## config.mk

```make
export PLATFORM = ihp-sg13g2
export DESIGN_NAME = exec_stage_flat
export DESIGN_NICKNAME = d
export VERILOG_FILES = /design/src/rtl/exec_stage_if.sv /design/src/rtl/exec_stage.sv /design/src/flat_wrapper.sv
export SDC_FILE = /design/constraint.sdc
export NUM_CORES = 1
export LEC_CHECK = 0
export BUFFER_PORTS_ARGS = -buffer_cell sg13g2_buf_2
export CORE_MARGIN = 25
export CORE_UTILIZATION = 40
export CTS_BUF_LIST = sg13g2_buf_8
export DETAILED_ROUTE_END_ITERATION = 8
export GPL_TIMING_DRIVEN = 0
export SYNTH_ARGS = -nofsm -noshare
export SYNTH_HDL_FRONTEND = slang
export SYNTH_SLANG_ARGS = --single-unit
```

## constraint.sdc

```tcl
create_clock -name clk -period 2.9 [get_ports clk]
set_input_delay 0.145 -clock clk [delete_from_list [all_inputs] [get_ports clk]]
set_output_delay 0.145 -clock clk [all_outputs]
set_load 0.005 [all_outputs]
```

## src/rtl/exec_stage_if.sv

```systemverilog
// Instruction handshake, register-stack read/write port and status flags of the execute stage.
// slave is the execute stage's view; master is the instruction source / register stack side.
interface exec_stage_if #(
  parameter int WORD_SIZE = 16,
  parameter int NIB_SIZE  = 4
);
  logic                 instr_valid;
  logic                 instr_ready;
  logic [2:0]           op;
  logic [NIB_SIZE-1:0]  dst;
  logic [NIB_SIZE-1:0]  src1;
  logic [NIB_SIZE-1:0]  src2;
  logic [WORD_SIZE-1:0] imm;
  logic [NIB_SIZE-1:0]  num1;
  logic [NIB_SIZE-1:0]  num2;
  logic                 get_clk;
  logic [WORD_SIZE-1:0] out1;
  logic [WORD_SIZE-1:0] out2;
  logic [NIB_SIZE-1:0]  setnum;
  logic [WORD_SIZE-1:0] setval;
  logic                 set_clk;
  logic                 done;
  logic                 zero_flag;
  logic                 carry_flag;

  modport slave (
    input  instr_valid, op, dst, src1, src2, imm, out1, out2,
    output instr_ready, num1, num2, get_clk, setnum, setval, set_clk, done, zero_flag, carry_flag
  );

  modport master (
    output instr_valid, op, dst, src1, src2, imm, out1, out2,
    input  instr_ready, num1, num2, get_clk, setnum, setval, set_clk, done, zero_flag, carry_flag
  );
endinterface

```

## src/rtl/exec_stage.sv

```systemverilog
// Multi-cycle execute stage: register read, ALU or shift-add multiply, strobed write-back; all outputs registered.
// Latency 4 cycles (MUL 4+WORD_SIZE, NOP 2); instr_ready only in IDLE, so the source stalls while busy.
module exec_stage #(
  parameter int WORD_SIZE = 16,
  parameter int NIB_SIZE  = 4
) (
  input logic         clk,
  input logic         reset,
  exec_stage_if.slave bus
);
  localparam int            CW       = $clog2(WORD_SIZE + 1);
  localparam logic [CW-1:0] MUL_LAST = CW'(WORD_SIZE - 1);

  localparam logic [2:0] OP_ADD = 3'b000;
  localparam logic [2:0] OP_SUB = 3'b001;
  localparam logic [2:0] OP_AND = 3'b010;
  localparam logic [2:0] OP_OR  = 3'b011;
  localparam logic [2:0] OP_XOR = 3'b100;
  localparam logic [2:0] OP_LDI = 3'b101;
  localparam logic [2:0] OP_MUL = 3'b110;
  localparam logic [2:0] OP_NOP = 3'b111;

  typedef enum logic [2:0] {IDLE, READ, EXEC, MULT, WSETUP, WSTROBE} state_e;
  state_e state_q, state_d;

  logic [2:0]             op_q, op_d;
  logic [NIB_SIZE-1:0]    dst_q, dst_d;
  logic [NIB_SIZE-1:0]    num1_q, num1_d;
  logic [NIB_SIZE-1:0]    num2_q, num2_d;
  logic [NIB_SIZE-1:0]    setnum_q, setnum_d;
  logic [WORD_SIZE-1:0]   imm_q, imm_d;
  logic [WORD_SIZE-1:0]   a_q, a_d;
  logic [WORD_SIZE-1:0]   b_q, b_d;
  logic [WORD_SIZE-1:0]   setval_q, setval_d;
  logic [2*WORD_SIZE-1:0] prod_q, prod_d;
  logic [CW-1:0]          cnt_q, cnt_d;
  logic                   ready_q, ready_d;
  logic                   get_clk_q, get_clk_d;
  logic                   set_clk_q, set_clk_d;
  logic                   done_q, done_d;
  logic                   zero_q, zero_d;
  logic                   carry_q, carry_d;

  logic                   accept;
  logic [WORD_SIZE:0]     sum, diff, mul_add;
  logic [WORD_SIZE-1:0]   res;
  logic                   res_c;

  assign accept = bus.instr_valid && ready_q;

  always_ff @(posedge clk or posedge reset) begin
    if (reset) state_q <= IDLE;
    else       state_q <= state_d;
  end

  // MUL leaves MULT through EXEC so the product is committed on the same path as the ALU ops.
  always_comb begin
    state_d = state_q;
    case (state_q)
      IDLE:    if (accept) state_d = READ;
      READ:    state_d = (op_q == OP_MUL) ? MULT : EXEC;
      MULT:    if (cnt_q == MUL_LAST) state_d = EXEC;
      EXEC:    state_d = (op_q == OP_NOP) ? IDLE : WSETUP;
      WSETUP:  state_d = WSTROBE;
      WSTROBE: state_d = IDLE;
      default: state_d = IDLE;
    endcase
  end

  always_comb begin
    sum   = {1'b0, a_q} + {1'b0, b_q};
    diff  = {1'b0, a_q} - {1'b0, b_q};
    res   = '0;
    res_c = 1'b0;
    case (op_q)
      OP_ADD:  begin res = sum[WORD_SIZE-1:0];  res_c = sum[WORD_SIZE];  end
      OP_SUB:  begin res = diff[WORD_SIZE-1:0]; res_c = diff[WORD_SIZE]; end
      OP_AND:  res = a_q & b_q;
      OP_OR:   res = a_q | b_q;
      OP_XOR:  res = a_q ^ b_q;
      OP_LDI:  res = imm_q;
      OP_MUL:  begin res = prod_q[WORD_SIZE-1:0]; res_c = |prod_q[2*WORD_SIZE-1:WORD_SIZE]; end
      default: ;
    endcase
  end

  // Shift-add: high half accumulates A when the multiplier LSB (low half) is set, then the pair shifts right.
  assign mul_add = {1'b0, prod_q[2*WORD_SIZE-1:WORD_SIZE]} + {1'b0, (prod_q[0] ? a_q : '0)};

  always_comb begin
    op_d      = op_q;
    dst_d     = dst_q;
    imm_d     = imm_q;
    num1_d    = num1_q;
    num2_d    = num2_q;
    a_d       = a_q;
    b_d       = b_q;
    prod_d    = prod_q;
    cnt_d     = cnt_q;
    setnum_d  = setnum_q;
    setval_d  = setval_q;
    zero_d    = zero_q;
    carry_d   = carry_q;
    ready_d   = (state_d == IDLE);
    get_clk_d = (state_d == READ);
    set_clk_d = (state_d == WSTROBE);
    done_d    = (state_q != IDLE) && (state_d == IDLE);
    case (state_q)
      IDLE: if (accept) begin
        op_d   = bus.op;
        dst_d  = bus.dst;
        imm_d  = bus.imm;
        num1_d = bus.src1;
        num2_d = bus.src2;
      end
      READ: begin
        a_d    = bus.out1;
        b_d    = bus.out2;
        prod_d = {{WORD_SIZE{1'b0}}, bus.out2};
        cnt_d  = '0;
      end
      MULT: begin
        prod_d = {mul_add, prod_q[WORD_SIZE-1:1]};
        cnt_d  = cnt_q + CW'(1);
      end
      EXEC: if (op_q != OP_NOP) begin
        setnum_d = dst_q;
        setval_d = res;
        zero_d   = (res == '0);
        carry_d  = res_c;
      end
      default: ;
    endcase
  end

  always_ff @(posedge clk or posedge reset) begin
    if (reset) begin
      op_q      <= '0;
      dst_q     <= '0;
      imm_q     <= '0;
      num1_q    <= '0;
      num2_q    <= '0;
      a_q       <= '0;
      b_q       <= '0;
      prod_q    <= '0;
      cnt_q     <= '0;
      setnum_q  <= '0;
      setval_q  <= '0;
      zero_q    <= 1'b0;
      carry_q   <= 1'b0;
      ready_q   <= 1'b0;
      get_clk_q <= 1'b0;
      set_clk_q <= 1'b0;
      done_q    <= 1'b0;
    end else begin
      op_q      <= op_d;
      dst_q     <= dst_d;
      imm_q     <= imm_d;
      num1_q    <= num1_d;
      num2_q    <= num2_d;
      a_q       <= a_d;
      b_q       <= b_d;
      prod_q    <= prod_d;
      cnt_q     <= cnt_d;
      setnum_q  <= setnum_d;
      setval_q  <= setval_d;
      zero_q    <= zero_d;
      carry_q   <= carry_d;
      ready_q   <= ready_d;
      get_clk_q <= get_clk_d;
      set_clk_q <= set_clk_d;
      done_q    <= done_d;
    end
  end

  assign bus.instr_ready = ready_q;
  assign bus.num1        = num1_q;
  assign bus.num2        = num2_q;
  assign bus.get_clk     = get_clk_q;
  assign bus.setnum      = setnum_q;
  assign bus.setval      = setval_q;
  assign bus.set_clk     = set_clk_q;
  assign bus.done        = done_q;
  assign bus.zero_flag   = zero_q;
  assign bus.carry_flag  = carry_q;
endmodule

```

## src/flat_wrapper.sv

```systemverilog
// flat-port wrapper written by rule: the top's interface ports become plain ports
module exec_stage_flat 
#(
  parameter int WORD_SIZE = 16,
  parameter int NIB_SIZE  = 4
)
  (clk, reset, bus_instr_valid, bus_op, bus_dst, bus_src1, bus_src2, bus_imm, bus_out1, bus_out2, bus_instr_ready, bus_num1, bus_num2, bus_get_clk, bus_setnum, bus_setval, bus_set_clk, bus_done, bus_zero_flag, bus_carry_flag);
  exec_stage_if #(.WORD_SIZE(WORD_SIZE), .NIB_SIZE(NIB_SIZE)) bus_i ();
  input logic clk;
  input logic reset;
  input wire logic [$bits(bus_i.instr_valid)-1:0] bus_instr_valid;
  input wire logic [$bits(bus_i.op)-1:0] bus_op;
  input wire logic [$bits(bus_i.dst)-1:0] bus_dst;
  input wire logic [$bits(bus_i.src1)-1:0] bus_src1;
  input wire logic [$bits(bus_i.src2)-1:0] bus_src2;
  input wire logic [$bits(bus_i.imm)-1:0] bus_imm;
  input wire logic [$bits(bus_i.out1)-1:0] bus_out1;
  input wire logic [$bits(bus_i.out2)-1:0] bus_out2;
  output wire logic [$bits(bus_i.instr_ready)-1:0] bus_instr_ready;
  output wire logic [$bits(bus_i.num1)-1:0] bus_num1;
  output wire logic [$bits(bus_i.num2)-1:0] bus_num2;
  output wire logic [$bits(bus_i.get_clk)-1:0] bus_get_clk;
  output wire logic [$bits(bus_i.setnum)-1:0] bus_setnum;
  output wire logic [$bits(bus_i.setval)-1:0] bus_setval;
  output wire logic [$bits(bus_i.set_clk)-1:0] bus_set_clk;
  output wire logic [$bits(bus_i.done)-1:0] bus_done;
  output wire logic [$bits(bus_i.zero_flag)-1:0] bus_zero_flag;
  output wire logic [$bits(bus_i.carry_flag)-1:0] bus_carry_flag;
  assign bus_i.instr_valid = bus_instr_valid;
  assign bus_i.op = bus_op;
  assign bus_i.dst = bus_dst;
  assign bus_i.src1 = bus_src1;
  assign bus_i.src2 = bus_src2;
  assign bus_i.imm = bus_imm;
  assign bus_i.out1 = bus_out1;
  assign bus_i.out2 = bus_out2;
  assign bus_instr_ready = bus_i.instr_ready;
  assign bus_num1 = bus_i.num1;
  assign bus_num2 = bus_i.num2;
  assign bus_get_clk = bus_i.get_clk;
  assign bus_setnum = bus_i.setnum;
  assign bus_setval = bus_i.setval;
  assign bus_set_clk = bus_i.set_clk;
  assign bus_done = bus_i.done;
  assign bus_zero_flag = bus_i.zero_flag;
  assign bus_carry_flag = bus_i.carry_flag;
  exec_stage #(.WORD_SIZE(WORD_SIZE), .NIB_SIZE(NIB_SIZE)) u_core (.clk(clk), .reset(reset), .bus(bus_i));
endmodule
```

## ihp-sg13g2_excerpts/config.mk

```make
# Some lines of ihp-sg13g2/config.mk
# A value set with ?= is a default, which the design's own settings replace.
export DONT_USE_CELLS += \
sg13g2_lgcp_1 \
sg13g2_sighold \
sg13g2_slgcp_1 \
sg13g2_dfrbp_2
export MIN_ROUTING_LAYER    ?= Metal2
export MAX_ROUTING_LAYER    ?= Metal5
```

## ihp-sg13g2_excerpts/tech.lef

```lef
# Some lines of ihp-sg13g2/lef/sg13g2_tech.lef
LAYER Metal1
  TYPE ROUTING ;
  DIRECTION HORIZONTAL ;
  PITCH 0.42 ;
  WIDTH 0.16 ;
END Metal1
LAYER Metal2
  TYPE ROUTING ;
  DIRECTION VERTICAL ;
  PITCH 0.48 ;
  WIDTH 0.20 ;
END Metal2
LAYER Metal3
  TYPE ROUTING ;
  DIRECTION HORIZONTAL ;
  PITCH 0.42 ;
  WIDTH 0.20 ;
END Metal3
LAYER Metal4
  TYPE ROUTING ;
  DIRECTION VERTICAL ;
  PITCH 0.48 ;
  WIDTH 0.20 ;
END Metal4
LAYER Metal5
  TYPE ROUTING ;
  DIRECTION HORIZONTAL ;
  PITCH 0.42 ;
  WIDTH 0.20 ;
END Metal5
# Some lines of ihp-sg13g2/lef/sg13g2_stdcell.lef
SITE CoreSite
  CLASS CORE ;
  SIZE 0.48 BY 3.78 ;
END CoreSite
```

## ihp-sg13g2_excerpts/setRC.tcl

```tcl
# Some lines of ihp-sg13g2/setRC.tcl
# Resistance in kohm and capacitance in pF, per um of wire. Final timing uses extracted values instead.
set_layer_rc -layer Metal2 -resistance 2.53519E-03 -capacitance 1.69121E-04
set_layer_rc -layer Metal3 -resistance 1.54329E-03 -capacitance 1.82832E-04
set_layer_rc -layer Metal4 -resistance 6.31424E-04 -capacitance 1.66454E-04
set_layer_rc -layer Metal5 -resistance 6.84051E-04 -capacitance 8.57431E-05
set_wire_rc -signal -resistance 2.07259E-03 -capacitance 1.73072E-04
set_wire_rc -clock -resistance 2.48603E-03 -capacitance 1.44812E-04
```

## ihp-sg13g2_excerpts/cells.lib

```liberty
/* Excerpt of the cell library that the flow read, with its values unchanged. Cells: for some kinds
   of gate, the type with the most instances after synthesis of the first run. It also covers part
   of the worst setup path after synthesis of the first run. Delay tables are given for some arcs of
   that path, cut to the rows and columns near its slews and loads. Where several tables fit an
   arc's edges, the slowest sets its delay; tables that set no delay on this path are left out.
   Other cells, attributes and tables are omitted. */
/* ihp-sg13g2/lib/sg13g2_stdcell_typ_1p20V_25C.lib */
library (sg13g2_stdcell_typ_1p20V_25C) {
  delay_model : table_lookup;
  capacitive_load_unit (1,pf);
  leakage_power_unit : "1pW";
  time_unit : "1ns";
  voltage_unit : "1V";
  input_threshold_pct_fall : 50;
  input_threshold_pct_rise : 50;
  nom_temperature : 25;
  nom_voltage : 1.2;
  output_threshold_pct_fall : 50;
  output_threshold_pct_rise : 50;
  slew_lower_threshold_pct_fall : 20;
  slew_lower_threshold_pct_rise : 20;
  slew_upper_threshold_pct_fall : 80;
  slew_upper_threshold_pct_rise : 80;
  operating_conditions (sg13g2_stdcell_typ_1p20V_25C) {
    process : 1;
    temperature : 25;
    voltage : 1.2;
  }
  lu_table_template (TIMING_DELAY_7x7ds1) {
    variable_1 : input_net_transition;
    variable_2 : total_output_net_capacitance;
  }
  cell (sg13g2_a221oi_1) {
    area : 14.5152;
    pin (Y) {
      direction : "output";
      function : "!((A1*A2)+(B1*B2)+C1)";
      max_capacitance : 0.3;
      timing () {
        related_pin : "B1";
        timing_sense : negative_unate;
        timing_type : combinational;
        when : "(A1 * !A2 * B2 * !C1)";
        cell_fall (TIMING_DELAY_7x7ds1) {
          index_1 ("0.0186, 0.0966");
          index_2 ("0.001, 0.0234, 0.039");
          values ( \
            "0.0456987, 0.140543, 0.204977", \
            "0.0772352, 0.182867, 0.247744" \
          );
        }
      }
    }
    pin (A1) {
      direction : "input";
      capacitance : 0.00296655;
    }
    pin (A2) {
      direction : "input";
      capacitance : 0.00300247;
    }
    pin (B1) {
      direction : "input";
      capacitance : 0.00292453;
    }
    pin (B2) {
      direction : "input";
      capacitance : 0.00302059;
    }
    pin (C1) {
      direction : "input";
      capacitance : 0.0028559;
    }
  }
  cell (sg13g2_buf_1) {
    area : 7.2576;
    cell_leakage_power : 110.317;
    pin (X) {
      direction : "output";
      function : "A";
      max_capacitance : 0.3;
    }
    pin (A) {
      direction : "input";
      capacitance : 0.00226339;
    }
  }
  cell (sg13g2_buf_8) {
    area : 23.5872;
    pin (X) {
      direction : "output";
      function : "A";
      max_capacitance : 2.4;
      timing () {
        related_pin : "A";
        timing_sense : positive_unate;
        timing_type : combinational;
        cell_rise (TIMING_DELAY_7x7ds1) {
          index_1 ("0.0186, 0.0966, 0.174");
          index_2 ("0.001, 0.1872, 0.312");
          values ( \
            "0.0558704, 0.128711, 0.172578", \
            "0.0936785, 0.167695, 0.211413", \
            "0.118276, 0.194256, 0.23788" \
          );
        }
      }
    }
    pin (A) {
      direction : "input";
      capacitance : 0.00856578;
    }
  }
  cell (sg13g2_dfrbpq_1) {
    area : 48.9888;
    cell_leakage_power : 510.516;
    pin (Q) {
      direction : "output";
      function : "IQ";
      max_capacitance : 0.3;
      timing () {
        related_pin : "CLK";
        timing_sense : non_unate;
        timing_type : rising_edge;
        cell_rise (TIMING_DELAY_7x7ds1) {
          index_1 ("0.0186, 0.0966, 0.174");
          index_2 ("0.001, 0.0234");
          values ( \
            "0.156312, 0.221556", \
            "0.193883, 0.259702", \
            "0.219552, 0.28525" \
          );
        }
      }
    }
    pin (CLK) {
      direction : "input";
      capacitance : 0.00276968;
    }
    pin (D) {
      direction : "input";
      capacitance : 0.00141962;
    }
    pin (RESET_B) {
      direction : "input";
      capacitance : 0.00508666;
    }
    ff (IQ,IQN) {
      clear : "RESET_B'";
      clocked_on : "CLK";
      next_state : "D";
    }
  }
  cell (sg13g2_nand2_1) {
    area : 7.2576;
    cell_leakage_power : 81.2456;
    pin (Y) {
      direction : "output";
      function : "!(A*B)";
      max_capacitance : 0.3;
    }
    pin (A) {
      direction : "input";
      capacitance : 0.00288593;
    }
    pin (B) {
      direction : "input";
      capacitance : 0.00297812;
    }
  }
  cell (sg13g2_nand4_1) {
    area : 10.8864;
    pin (Y) {
      direction : "output";
      function : "!(A*B*C*D)";
      max_capacitance : 0.3;
      timing () {
        related_pin : "D";
        timing_sense : negative_unate;
        timing_type : combinational;
        cell_fall (TIMING_DELAY_7x7ds1) {
          index_1 ("0.0966, 0.174, 0.3294");
          index_2 ("0.001, 0.0234, 0.039");
          values ( \
            "0.108794, 0.289985, 0.412895", \
            "0.1265, 0.313436, 0.436884", \
            "0.15249, 0.354015, 0.480567" \
          );
        }
      }
    }
    pin (A) {
      direction : "input";
      capacitance : 0.00287103;
    }
    pin (B) {
      direction : "input";
      capacitance : 0.00301034;
    }
    pin (C) {
      direction : "input";
      capacitance : 0.00302907;
    }
    pin (D) {
      direction : "input";
      capacitance : 0.00299934;
    }
  }
  cell (sg13g2_nor2_1) {
    area : 7.2576;
    cell_leakage_power : 82.9235;
    pin (Y) {
      direction : "output";
      function : "!(A+B)";
      max_capacitance : 0.3;
    }
    pin (A) {
      direction : "input";
      capacitance : 0.00304068;
    }
    pin (B) {
      direction : "input";
      capacitance : 0.00291906;
    }
  }
  cell (sg13g2_o21ai_1) {
    area : 9.072;
    cell_leakage_power : 126.64;
    pin (Y) {
      direction : "output";
      function : "!((A1+A2)*B1)";
      max_capacitance : 0.3;
      timing () {
        related_pin : "A1";
        timing_sense : negative_unate;
        timing_type : combinational;
        cell_rise (TIMING_DELAY_7x7ds1) {
          index_1 ("0.0186, 0.0966");
          index_2 ("0.001, 0.0234, 0.039");
          values ( \
            "0.0668415, 0.223627, 0.330984", \
            "0.0953483, 0.256032, 0.363672" \
          );
        }
      }
    }
    pin (A1) {
      direction : "input";
      capacitance : 0.00337155;
    }
    pin (A2) {
      direction : "input";
      capacitance : 0.0033406;
    }
    pin (B1) {
      direction : "input";
      capacitance : 0.00320963;
    }
  }
  cell (sg13g2_or3_1) {
    area : 12.7008;
    pin (X) {
      direction : "output";
      function : "(A+B+C)";
      max_capacitance : 0.3;
      timing () {
        related_pin : "A";
        timing_sense : positive_unate;
        timing_type : combinational;
        cell_rise (TIMING_DELAY_7x7ds1) {
          index_1 ("0.0966, 0.174");
          index_2 ("0.001, 0.0234, 0.039");
          values ( \
            "0.105442, 0.173477, 0.217147", \
            "0.133239, 0.202366, 0.245998" \
          );
        }
      }
    }
    pin (A) {
      direction : "input";
      capacitance : 0.00259423;
    }
    pin (B) {
      direction : "input";
      capacitance : 0.00252763;
    }
    pin (C) {
      direction : "input";
      capacitance : 0.00240308;
    }
  }
}
```

# Cells and area after synthesis of the first run, for the excerpt's cell types
# cell count area_um2
set synth_cells_by_type {}
lappend synth_cells_by_type {o21ai_1 141 1279.2}
lappend synth_cells_by_type {nand2_1 138 1001.5}
lappend synth_cells_by_type {dfrbpq_1 129 6319.6}
lappend synth_cells_by_type {nor2_1 79 573.4}
lappend synth_cells_by_type {buf_1 77 558.8}
lappend synth_cells_by_type {a221oi_1 28 406.4}
lappend synth_cells_by_type {nand4_1 8 87.1}
lappend synth_cells_by_type {buf_8 7 165.1}
lappend synth_cells_by_type {or3_1 5 63.5}
lappend synth_cells_by_type {{types not in the excerpt (26)} 439 4923.4}
lappend synth_cells_by_type {total 1051 15377.9}

# Slew, load and delay along the worst setup path after synthesis of the first run
# Ideal clock, no wire load.
dict set report synth_path_start {
  kind {register to register}
  launch_clk_at_ns 0.0000
}
# cell arc edges input_transition_ns load_pF arc_delay_ns out_arrival_ns
set synth_arcs {}
lappend synth_arcs {dfrbpq_1 CLK->Q rise->rise 0.0000 0.0087 0.1698 0.1698}
lappend synth_arcs {buf_8 A->X rise->rise 0.0467 0.0201 0.0770 0.2468}
lappend synth_arcs {nor2b_2 B_N->Y rise->rise 0.0249 0.0124 0.1152 0.3620}
lappend synth_arcs {a221oi_1 B1->Y rise->fall 0.0714 0.0060 0.0897 0.4517}
lappend synth_arcs {o21ai_1 A2->Y fall->rise 0.0858 0.0054 0.1157 0.5674}
lappend synth_arcs {nand3b_1 B->Y rise->fall 0.0976 0.0036 0.0977 0.6652}
lappend synth_arcs {buf_4 A->X fall->fall 0.0646 0.0172 0.0958 0.7610}
lappend synth_arcs {nand3_1 B->Y fall->rise 0.0296 0.0031 0.0397 0.8007}
lappend synth_arcs {nand4_1 C->Y rise->fall 0.0392 0.0118 0.1719 0.9726}
lappend synth_arcs {a221oi_1 B1->Y fall->rise 0.1665 0.0056 0.1825 1.1551}
lappend synth_arcs {or3_1 A->X rise->rise 0.1398 0.0087 0.1446 1.2997}
lappend synth_arcs {buf_8 A->X rise->rise 0.0498 0.0120 0.0753 1.3750}
lappend synth_arcs {a221oi_1 A2->Y rise->fall 0.0212 0.0025 0.0628 1.4379}
lappend synth_arcs {or4_1 B->X fall->fall 0.0737 0.0110 0.2389 1.6768}
lappend synth_arcs {xnor2_1 B->Y fall->fall 0.0676 0.0029 0.1000 1.7768}
lappend synth_arcs {a221oi_1 B1->Y fall->rise 0.0421 0.0066 0.1543 1.9311}
lappend synth_arcs {nand4_1 D->Y rise->fall 0.1532 0.0033 0.1406 2.0718}
lappend synth_arcs {o21ai_1 A1->Y fall->rise 0.0900 0.0014 0.0959 2.1676}
dict set report synth_capture {
  arrival_time_ns 2.1676
  required_ns 2.7707
  slack_ns 0.6031
}

==> impl_metrics.env, run 1 <==
export IMPL_syn_area_sq_um=15380
export IMPL_dieArea_sq_um=60560
export IMPL_placed_area_sq_um=16870
export IMPL_required_ns=3.07
export IMPL_rows=51
export IMPL_gr_usage_all_layers_pct=8.694
export IMPL_via_per_inst=6.539
export IMPL_tightest_slew_ns=0.4803
export IMPL_n_antenna_cell=0
export IMPL_drv_fanout=1
export IMPL_drcViolationCount=0
export IMPL_metal4_length_mm=1.880
export IMPL_drtIter0Drc=577
export IMPL_portBuffers=99
export IMPL_place_hpwl_mm=32.77
export IMPL_arrival_ns=2.94
export IMPL_relSlewSlack_pct=80.84
export IMPL_timing_rr_start="u_core.a_q[0]"
export IMPL_pre_cts_ws_ns=-0.004261
export IMPL_final_cell_mix="163 x buf_1, 141 x o21ai_1, 138 x nand2_1"
export IMPL_start_kind="flop"
export IMPL_criticalPathCategory="flop to flop"
export IMPL_cts_root_buf="buf_8"
export IMPL_grt_overflow_total=0
export IMPL_area_growth_pct=18.75
export IMPL_ys_warn_count=1
export IMPL_wl_per_cell_microns=31.35
export IMPL_setup_violations_final=0
export IMPL_synth_nets=1117
export IMPL_dp_cells=1232
export IMPL_min_from="bus_out1[9]"
export IMPL_dr_pass1_iters=5
export IMPL_ys_types=35
export IMPL_cap_violations=0
export IMPL_cp_max_fo=8
export IMPL_violations="fanout limit"
export IMPL_ys_seq_area_share_pct=41.09
export IMPL_skew_ns=0.005423
export IMPL_finalMaxSlewViolations=0
export IMPL_crit_top_cell="a221oi_1"
export IMPL_wl_metal2_mm=19.46
export IMPL_end_kind="flop"
export IMPL_grt_start_max_net_pins=17
export IMPL_fin_util_pct=48.49
export IMPL_setup_ws_ns=0.1309
export IMPL_worstPathCellList="buf_4, buf_2, nor2b_2, a221oi_1, o21ai_1, nand3b_1, buf_4, nand3_1, nand4_1, a221oi_1, or3_1, buf_8, a221oi_1, or4_1, xnor2_1, a221oi_1, nand4_1, o21ai_1"
export IMPL_hold_class="primary input to flop"
export IMPL_clock_path_buffers=3
export IMPL_nNetsFinal=1367
export IMPL_period_share_pct=95.48
export IMPL_place_congestion=0.5454
export IMPL_ys_ff_latch=129
export IMPL_crit_path_max_incr_delay_ns=0.26
export IMPL_cts_buffers=49
export IMPL_final_hold_violation_count=0
export IMPL_grt_pass1_vias=8364
export IMPL_final_antenna_net_count=0
export IMPL_p_leak_nw=1314
export IMPL_status="finished, violations left"
export IMPL_syn_inst=1051
export IMPL_finish_instance_area_sq_um=18260
export IMPL_final_common_cell="buf_1"
export IMPL_fin_cells=1300
export IMPL_clk_latency_ns=0.30
export IMPL_wl_metal3_mm=19.31
export IMPL_grt_pass1_wl_mm=60.38
export IMPL_cts_tree="built"
export IMPL_io_pins=100
export IMPL_post_route_min_period_ns=2.769
export IMPL_powerDensity_nw_per_um2=599.0
export IMPL_cpMaxStageDelayCell="or4_1"
export IMPL_finalWirelength_mm=40.76
export IMPL_num_tap_cells=0
export IMPL_drive_gt1_share_pct=13.92
export IMPL_htree_levels=5
export IMPL_cts_reportedPaths_clkPinSlew_ns=0.02
export IMPL_ir_drop_mv=10.03
export IMPL_startpoint="u_core.a_q[0]"
export IMPL_synth_main_ff_cell="dfrbpq_1"
export IMPL_fmax_ghz=0.3611
export IMPL_antenna_found_initial=0
export IMPL_fp_dieW_microns=246.1
export IMPL_die_height_microns=246.1
export IMPL_core_area_sq_um=37660
export IMPL_cts_num_sinks=129
export IMPL_tns_ns=0
export IMPL_vias=8501
export IMPL_initial_utilization_pct=40.83
export IMPL_syn_area_per_cell_sq_um=14.63
-- Yosys cell counts, drive strengths merged, types with 15 or more instances --
cell type	instances	share of area, %
xor2	15	1.4
nand3	29	1.7
nor2	79	3.7
nor3	30	1.8
a22oi	24	1.7
a21o	19	1.6
inv	44	1.6
a221oi	28	2.6
a21oi	77	4.6
mux2	56	6.6
o21ai	141	8.3
nor4	15	1.3
nand2	138	6.5
nand2b	18	1.1
xnor2	38	3.6
dfrbpq	129	41
and2	29	1.7
buf	94	5.4
-- state kept, by name, summed over array words and instances, names as in the netlist --
| name | count |
|---|---|
| u_core.a_q | 16 |
| u_core.b_q | 16 |
| u_core.bus.carry_flag | 1 |
| u_core.bus.done | 1 |
| u_core.bus.get_clk | 1 |
| u_core.bus.instr_ready | 1 |
| u_core.bus.num1 | 4 |
| u_core.bus.num2 | 4 |
| u_core.bus.set_clk | 1 |
| u_core.bus.setnum | 4 |
| u_core.bus.setval | 16 |
| u_core.bus.zero_flag | 1 |
| u_core.cnt_q | 5 |
| u_core.dst_q | 4 |
| u_core.imm_q | 16 |
| u_core.op_q | 3 |
| u_core.prod_q | 32 |
| u_core.state_q | 3 |
-- kinds of logic (layout without fill, tap and decap cells) --
logic type	count (synthesis)	after routing	share of synthesized area, %
AND/OR/NAND/NOR	385	385	21.18
AO/OA/AOI/OAI	289	289	18.84
buffers and inverters	138	387	7.032
flip-flops	129	129	41.09
multiplexers	57	57	6.855
XOR/XNOR	53	53	5.003
-- what timing repair did --
action                                  4_1_cts  5_1_grt
hold buffers                                  7        2
cloned                                        0        0
setup buffers                                 0        9
endpoints found under the hold margin         7        2
gates resized for setup                       1        3
pin swaps                                     0       10
endpoints found under the setup margin        1        3
-- per-stage QoR --
stage | total power (W) | hold slack (ns)
after floorplan | 0.007347 | 0.2406
after global placement | 0.008661 | 0.2730
after detailed placement | 0.008942 | 0.2777
after CTS | 0.01080 | 0.0002963
after global routing | 0.01158 | 0.001958
final | 0.01094 | 0.01668
-- metal layers --
metal   GRT usage [%]  share of wire [%]  vias to the layer above
Metal5              0               0.24                        -
Metal4         0.1551                4.6                       12
Metal3          14.81                 47                      297
Metal2          20.36                 48                     3955
Metal1              -                  -                     4237
-- critical path: cells and delay by family, from the launching register on --
| family | cells | cell delay (ns) |
|---|---|---|
| buffers and inverters | 4 | 0.40 |
| and+or+nand+nor | 7 | 1.06 |
| AOI/OAI and AO/OA | 6 | 0.90 |
| xor gates and xnor gates | 1 | 0.12 |
| DFF | 1 | 0.17 |
-- power breakdown --
group | switching [W] | internal, W
logic | 0.00313 | 0.00216
registers | 0.000293 | 0.00353
clock network | 0.000601 | 0.00123
total | 0.00402 | 0.00692
-- area by class of cell --
cell class,count,area (sq um)
clock inverters,1,5.443
repair buffers,199,1720
inverters,44,246.8
fillers,2256,19400
flip-flops and latches,129,6320
plain buffers,94,836.4
multi-input cells,784,7978
clock buffers,49,1156
-- worst paths after layout --
path | slack (ns) | end | cells after the start
setup / recovery | 0.13 | u_core.bus.zero_flag | 18
max in group asynchronous | 1.77 | u_core.dst_q[1] | 6
setup reg to reg | 0.13 | u_core.bus.zero_flag | 18
hold / removal | 0.02 | u_core.a_q[9] | 3
min in group asynchronous | 0.33 | u_core.prod_q[23] | 3
hold reg to reg | 0.28 | u_core.bus.setval[3] | 2
No activity file was read; power rests on OpenSTA's default activity.
==> run 2, diff against run 1 <==
--- a/config.mk
+++ b/config.mk
@@ -11,6 +11,7 @@
 export CTS_BUF_LIST = sg13g2_buf_8
 export DETAILED_ROUTE_END_ITERATION = 8
 export GPL_TIMING_DRIVEN = 0
+export RECOVER_POWER = 50
 export SYNTH_ARGS = -nofsm -noshare
 export SYNTH_HDL_FRONTEND = slang
 export SYNTH_SLANG_ARGS = --single-unit
==> run 2 against run 1 <==
  * The run still ends with fanout limit unresolved
  * First-iteration DRC count is 3.8% lower
  * Flip-flop and latch count stayed put
  * Critical path type unchanged
  * Routed wire length shrank 0.26%
  * Setup slack worse by 0.0023 ns
  * Cell count unchanged
  * Clock skew down 0.00082 ns
  * Combinational power shrank 0.9%
  * Clock power barely moved
  * Highest routed layer unchanged
  * Fmax about the same
  * Core utilization down 0.16 points
  * Critical endpoint unchanged
  * Sequential share of layout area rose by 0.12 points
==> impl_metrics.env, run 2 (synthesis results as in run 1) <==
export IMPL_setup_violations_final=0
export IMPL_cap_violations=0
export IMPL_die_height_microns=246.1
export IMPL_period_share_pct=95.56
export IMPL_htree_levels=5
export IMPL_cts_tree="built"
export IMPL_setup_ws_ns=0.1286
export IMPL_grt_metal4_usage_pct=0.1551
export IMPL_p_leak_nw=1315
export IMPL_place_congestion=0.5454
export IMPL_drcViolationCount=0
export IMPL_nNetsFinal=1367
export IMPL_start_kind="flop"
export IMPL_globalRoutemetal3Util_pct=14.81
export IMPL_pre_cts_ws_ns=-0.004261
export IMPL_tns_ns=0
export IMPL_skew_ns=0.004605
export IMPL_rows=51
export IMPL_criticalPathCategory="flop to flop"
export IMPL_initial_utilization_pct=40.83
export IMPL_grt_pass1_vias=8364
export IMPL_drv_fanout=1
export IMPL_powerDensity_nw_per_um2=597.7
export IMPL_finalMaxSlewViolations=0
export IMPL_power_total_w=0.01088
export IMPL_n_antenna_cell=0
export IMPL_gr_usage_all_layers_pct=8.694
export IMPL_vias=8516
export IMPL_gr_max_usage_layer="Metal2"
export IMPL_nFillCells=2266
export IMPL_cts_reportedPaths_clkPinSlew_ns=0.02
export IMPL_num_tap_cells=0
export IMPL_hold_class="primary input to flop"
export IMPL_area_growth_pct=18.35
export IMPL_tightest_slew_ns=0.4956
export IMPL_max_flop_register="u_core.prod_q"
export IMPL_status="finished, violations left"
export IMPL_required_ns=3.07
export IMPL_post_route_min_period_ns=2.771
export IMPL_core_area_sq_um=37660
export IMPL_fp_dieW_microns=246.1
export IMPL_cp_max_fo=8
export IMPL_largest_register_ff_count=32
export IMPL_wl_per_cell_microns=31.27
export IMPL_final_cell_mix="197 x buf_1, 141 x o21ai_1, 138 x nand2_1"
export IMPL_clock_path_buffers=3
export IMPL_grt_overflow_total=0
export IMPL_cts_buffers=49
export IMPL_drtIter0Drc=555
export IMPL_finalWirelength_mm=40.65
export IMPL_dr_pass1_iters=5
export IMPL_cts_num_sinks=129
export IMPL_grt_start_max_net_pins=17
export IMPL_final_common_cell="buf_1"
export IMPL_fmax_ghz=0.3608
export IMPL_grt_pass1_wl_mm=60.38
export IMPL_antenna_found_initial=0
export IMPL_place_hpwl_mm=32.77
export IMPL_end_kind="flop"
export IMPL_final_antenna_net_count=0
export IMPL_violations="fanout limit"
export IMPL_arrival_ns=2.94
export IMPL_portBuffers=99
export IMPL_drive_gt1_share_pct=11.31
export IMPL_dieArea_sq_um=60560
export IMPL_clk_latency_ns=0.30
export IMPL_use_metal2_pct=20.36
export IMPL_via_per_inst=6.551
export IMPL_io_pins=100
export IMPL_relSlewSlack_pct=80.23
export IMPL_final_hold_violation_count=0
export IMPL_ir_drop_mv=10.04
export IMPL_cts_root_buf="buf_8"
export IMPL_fin_util_pct=48.33
==> run 2: repair_timing <==
action,4_1_cts,5_1_grt
hold buffers,7,2
setup endpoints to repair,1,3
setup buffers,0,9
resized for setup,1,3
endpoints found under the hold margin,7,2
pin swaps,0,10
==> run 2: worst paths after layout <==
| path | from | endpoint | slack (ns) | depth (start not counted) |
|---|---|---|---|---|
| setup / recovery | u_core.a_q[0] | u_core.bus.zero_flag | 0.13 | 18 |
| hold / removal | bus_out1[9] | u_core.a_q[9] | 0.02 | 3 |
| setup reg to reg | u_core.a_q[0] | u_core.bus.zero_flag | 0.13 | 18 |
| hold reg to reg | u_core.bus.setval[3] | u_core.bus.setval[3] | 0.28 | 2 |
| max in group asynchronous | reset | u_core.dst_q[1] | 1.78 | 6 |
| min in group asynchronous | reset | u_core.prod_q[23] | 0.32 | 3 |
==> run 2: where the power goes <==
part	switching (W)	total (W)	internal, W
Sequential	0.000288	0.00382	0.00353
Combinational	0.00311	0.00523	0.00212
Clock	0.000600	0.00183	0.00123
==> run 2: through the flow <==
| step | instance area, sq um | cells | hold WS (ns) |
|---|---|---|---|
| 2_1_floorplan | 15380 | 1051 | 0.2406 |
| 3_3_place_gp | 16280 | 1150 | 0.2730 |
| 3_5_place_dp | 16870 | 1232 | 0.2777 |
| 4_1_cts | 18150 | 1289 | 0.0002963 |
| 5_1_grt | 18200 | 1300 | 0.001958 |
| 6_report | 18200 | 1300 | 0.01770 |
==> run 2: layout make-up <==
class / count / area [sq um] / share of cell area [%]
multi-input cells: 784 / 7978 / 43.83
flip-flops and latches: 129 / 6320 / 34.72
repair buffers: 199 / 1658 / 9.112
clock buffers: 49 / 1156 / 6.350
plain buffers: 94 / 836.4 / 4.596
inverters: 44 / 246.8 / 1.356
clock inverters: 1 / 5.443 / 0.02991
==> run 2: routing by layer <==
metal	share of wire [%]	wire length, microns	up-vias
Metal5	0.40	162	-
Metal4	4.7	1911	19
Metal3	47	19190	300
Metal2	48	19390	3960
Metal1	-	-	4237
==> run 2: critical path, stage by stage (launching register included) <==
cell	delay, ns
dfrbpq_1	0.17
buf_4	0.07
buf_2	0.14
nor2b_2	0.11
a221oi_1	0.12
o21ai_1	0.19
nand3b_1	0.13
buf_4	0.11
nand3_1	0.05
nand4_1	0.21
a221oi_1	0.22
or3_1	0.15
buf_8	0.08
a221oi_1	0.07
or4_1	0.26
xnor2_1	0.12
a221oi_1	0.19
nand4_1	0.15
o21ai_1	0.11
==> run 3, diff against run 2 <==
--- a/config.mk
+++ b/config.mk
@@ -6,6 +6,7 @@
 export NUM_CORES = 1
 export LEC_CHECK = 0
 export BUFFER_PORTS_ARGS = -buffer_cell sg13g2_buf_2
+export CORE_ASPECT_RATIO = 1.2
 export CORE_MARGIN = 25
 export CORE_UTILIZATION = 40
 export CTS_BUF_LIST = sg13g2_buf_8
==> constraint.sdc (replaced) <==
create_clock -name clk -period 2.9 [get_ports clk]
set_input_delay 0.145 -clock clk [delete_from_list [all_inputs] [get_ports clk]]
set_output_delay 0.145 -clock clk [all_outputs]
set_load 0.05 [all_outputs]
==> run 3 against run 2 <==
  * Routed wire length decreased by 0.99%
  * Clock-buffer cell count is the same
  * Global-route usage is 0.079 points higher
  * Fmax up 1.6%
  * The flow still finishes with violations (fanout limit)
  * Combinational power rose by 5.0%
  * Sequential power about the same
  * Register-to-register slack gained 0.04 ns
  * Non-clock buffer count increased by 14
  * Critical path depth rose by 1
  * Largest cell class unchanged
  * Setup slack better by 0.043 ns
==> impl_metrics.env, run 3 (synthesis results as in run 1) <==
export IMPL_grt_pass1_wl_mm=59.43
export IMPL_required_ns=3.08
export IMPL_place_hpwl_mm=32.53
export IMPL_setup_violations_final=0
export IMPL_start_kind="flop"
export IMPL_largest_register_ff_count=32
export IMPL_highest_layer="Metal5"
export IMPL_fin_cells=1314
export IMPL_violations="fanout limit"
export IMPL_p_leak_nw=1307
export IMPL_end_kind="flop"
export IMPL_p_switching_w=0.004240
export IMPL_drtIter0Drc=669
export IMPL_relSlewSlack_pct=75.48
export IMPL_drcViolationCount=0
export IMPL_powerDensity_nw_per_um2=606.3
export IMPL_cts_reportedPaths_clkPinSlew_ns=0.02
export IMPL_grt_pass1_vias=8382
export IMPL_finalWirelength_mm=40.25
export IMPL_max_flop_register="u_core.prod_q"
export IMPL_io_pins=100
export IMPL_n_antenna_cell=0
export IMPL_p_int_w=0.006902
export IMPL_power_frac_comb_pct=49.3
export IMPL_grt_overflow_total=0
export IMPL_rows=56
export IMPL_crit_path_max_incr_delay_ns=0.21
export IMPL_dieArea_sq_um=60640
export IMPL_via_per_inst=6.544
export IMPL_ir_drop_mv=10.55
export IMPL_final_hold_violation_count=0
export IMPL_p_seq_share_pct=34.1
export IMPL_num_tap_cells=0
export IMPL_worstPathCellList="buf_8, buf_8, buf_1, a21oi_1, a221oi_1, nand3_1, a21oi_2, a221oi_1, a221oi_1, buf_2, a221oi_1, buf_2, nor4_2, nor3_2, o21ai_1, a21oi_2, or2_1, a221oi_1, o21ai_1"
export IMPL_power_total_w=0.01114
export IMPL_swShare_pct=38.05
export IMPL_skew_ns=0.01037
export IMPL_hold_class="primary input to flop"
export IMPL_final_antenna_net_count=0
export IMPL_wl_metal3_mm=17.85
export IMPL_cp_max_fo=8
export IMPL_htree_levels=5
export IMPL_place_congestion=0.5210
export IMPL_cts_buffers=49
export IMPL_post_route_min_period_ns=2.728
export IMPL_criticalPathCategory="flop to flop"
export IMPL_die_height_microns=264.8
export IMPL_dr_pass1_iters=5
export IMPL_final_cell_mix="201 x buf_1, 141 x o21ai_1, 138 x nand2_1"
export IMPL_crit_top_cell="a221oi_1"
export IMPL_finalMaxSlewViolations=0
export IMPL_dp_cells=1234
export IMPL_cpMaxStageDelayCell="nand3_1"
export IMPL_whs_ns=0.01788
export IMPL_initial_utilization_pct=40.80
export IMPL_wl_per_cell_microns=30.63
export IMPL_cap_violations=0
export IMPL_area_growth_pct=19.49
export IMPL_grt_start_max_net_pins=17
export IMPL_nNetsFinal=1381
export IMPL_fmax_ghz=0.3666
export IMPL_clk_latency_ns=0.31
export IMPL_pwr_share_clk_pct=16.6
export IMPL_antenna_found_initial=0
export IMPL_wl_metal2_mm=19.65
export IMPL_status="finished, violations left"
export IMPL_vias=8599
export IMPL_portBuffers=99
export IMPL_gr_usage_all_layers_pct=8.774
export IMPL_fp_dieW_microns=229.0
export IMPL_drv_fanout=1
export IMPL_final_common_cell="buf_1"
export IMPL_tightest_slew_ns=0.6147
export IMPL_drive_gt1_share_pct=11.26
export IMPL_period_share_pct=94.07
export IMPL_arrival_ns=2.91
export IMPL_core_area_sq_um=37700
export IMPL_nFillCells=2267
export IMPL_metal4_length_mm=2.713
export IMPL_cts_tree="built"
export IMPL_clock_path_buffers=3
export IMPL_cts_root_buf="buf_8"
export IMPL_cts_num_sinks=129
-- run 3: cell types whose count changed in the layout (fill, tap and decap cells not counted) --
cell           change
buf_1              +4
buf_2              +2
dlygate4sd3_1      +8
inv_2              -1
inv_1              +1
-- run 3: what timing repair did --
item / in CTS / in global routing
endpoints found under the hold margin: 9 / 8
setup buffers: 0 / 13
setup endpoints to repair: 0 / 4
gates resized for setup: 0 / 4
hold buffers: 9 / 8
-- run 3: power by group through the flow --
| stage | combinational (W) | clock, W | sequential [W] |
|---|---|---|---|
| after floorplan | 0.00359 | 0 | 0.00408 |
| after global routing | 0.00600 | 0.00195 | 0.00387 |
| final | 0.00549 | 0.00185 | 0.00380 |
| after CTS | 0.00541 | 0.00186 | 0.00381 |
| after global placement | 0.00507 | 0 | 0.00383 |
| after detailed placement | 0.00538 | 0 | 0.00382 |
-- run 3: worst paths after layout --
path | start | to | slack [ns] | cells past startpoint
worst max-delay path | u_core.a_q[5] | u_core.prod_q[30] | 0.17 | 19
worst min-delay path | bus_out1[10] | u_core.a_q[10] | 0.02 | 3
worst max register to register | u_core.a_q[5] | u_core.prod_q[30] | 0.17 | 19
worst min register to register | u_core.bus.setval[15] | u_core.bus.setval[15] | 0.28 | 2
max in group asynchronous | reset | u_core.b_q[6] | 1.86 | 6
min in group asynchronous | reset | u_core.dst_q[1] | 0.30 | 3
-- run 3: cell type report --
cell class                 instances  area, sq um  area share [%]
multi-input combinational        784         7978           43.41
sequential                       129         6320           34.39
timing repair buffer             213         1836           9.992
clock buffer                      49         1156           6.289
buffer                            94        836.4           4.552
inverter                          44        244.9           1.333
clock inverter                     1        5.443         0.02962
-- run 3: worst max-delay path, delay by kind of cell (launching register included) --
kind / cells / cell delay, ns
AO/OA/AOI/OAI: 10 / 1.28
buffers and inverters: 5 / 0.58
flip-flops: 1 / 0.19
AND/OR/NAND/NOR: 4 / 0.56
-- run 3: through the flow --
step / cell area, sq um / util (%) / worst slack (ns) / TNS (ns)
final: 18380 / 48.75 / 0.1719 / 0
after global routing: 18380 / 48.75 / -0.0003333 / -0.0003333
after CTS: 18190 / 48.27 / 0.01368 / 0
after detailed placement: 16890 / 44.80 / 0.02693 / 0
after global placement: 16280 / 43.18 / -0.6727 / -77.91
after floorplan: 15380 / - / 0.3415 / 0
-- run 3: per-layer routing --
metal,up-vias,track usage (%)
Metal1,4274,-
Metal2,4008,21.44
Metal3,311,13.82
Metal4,6,0.6899
Metal5,-,0
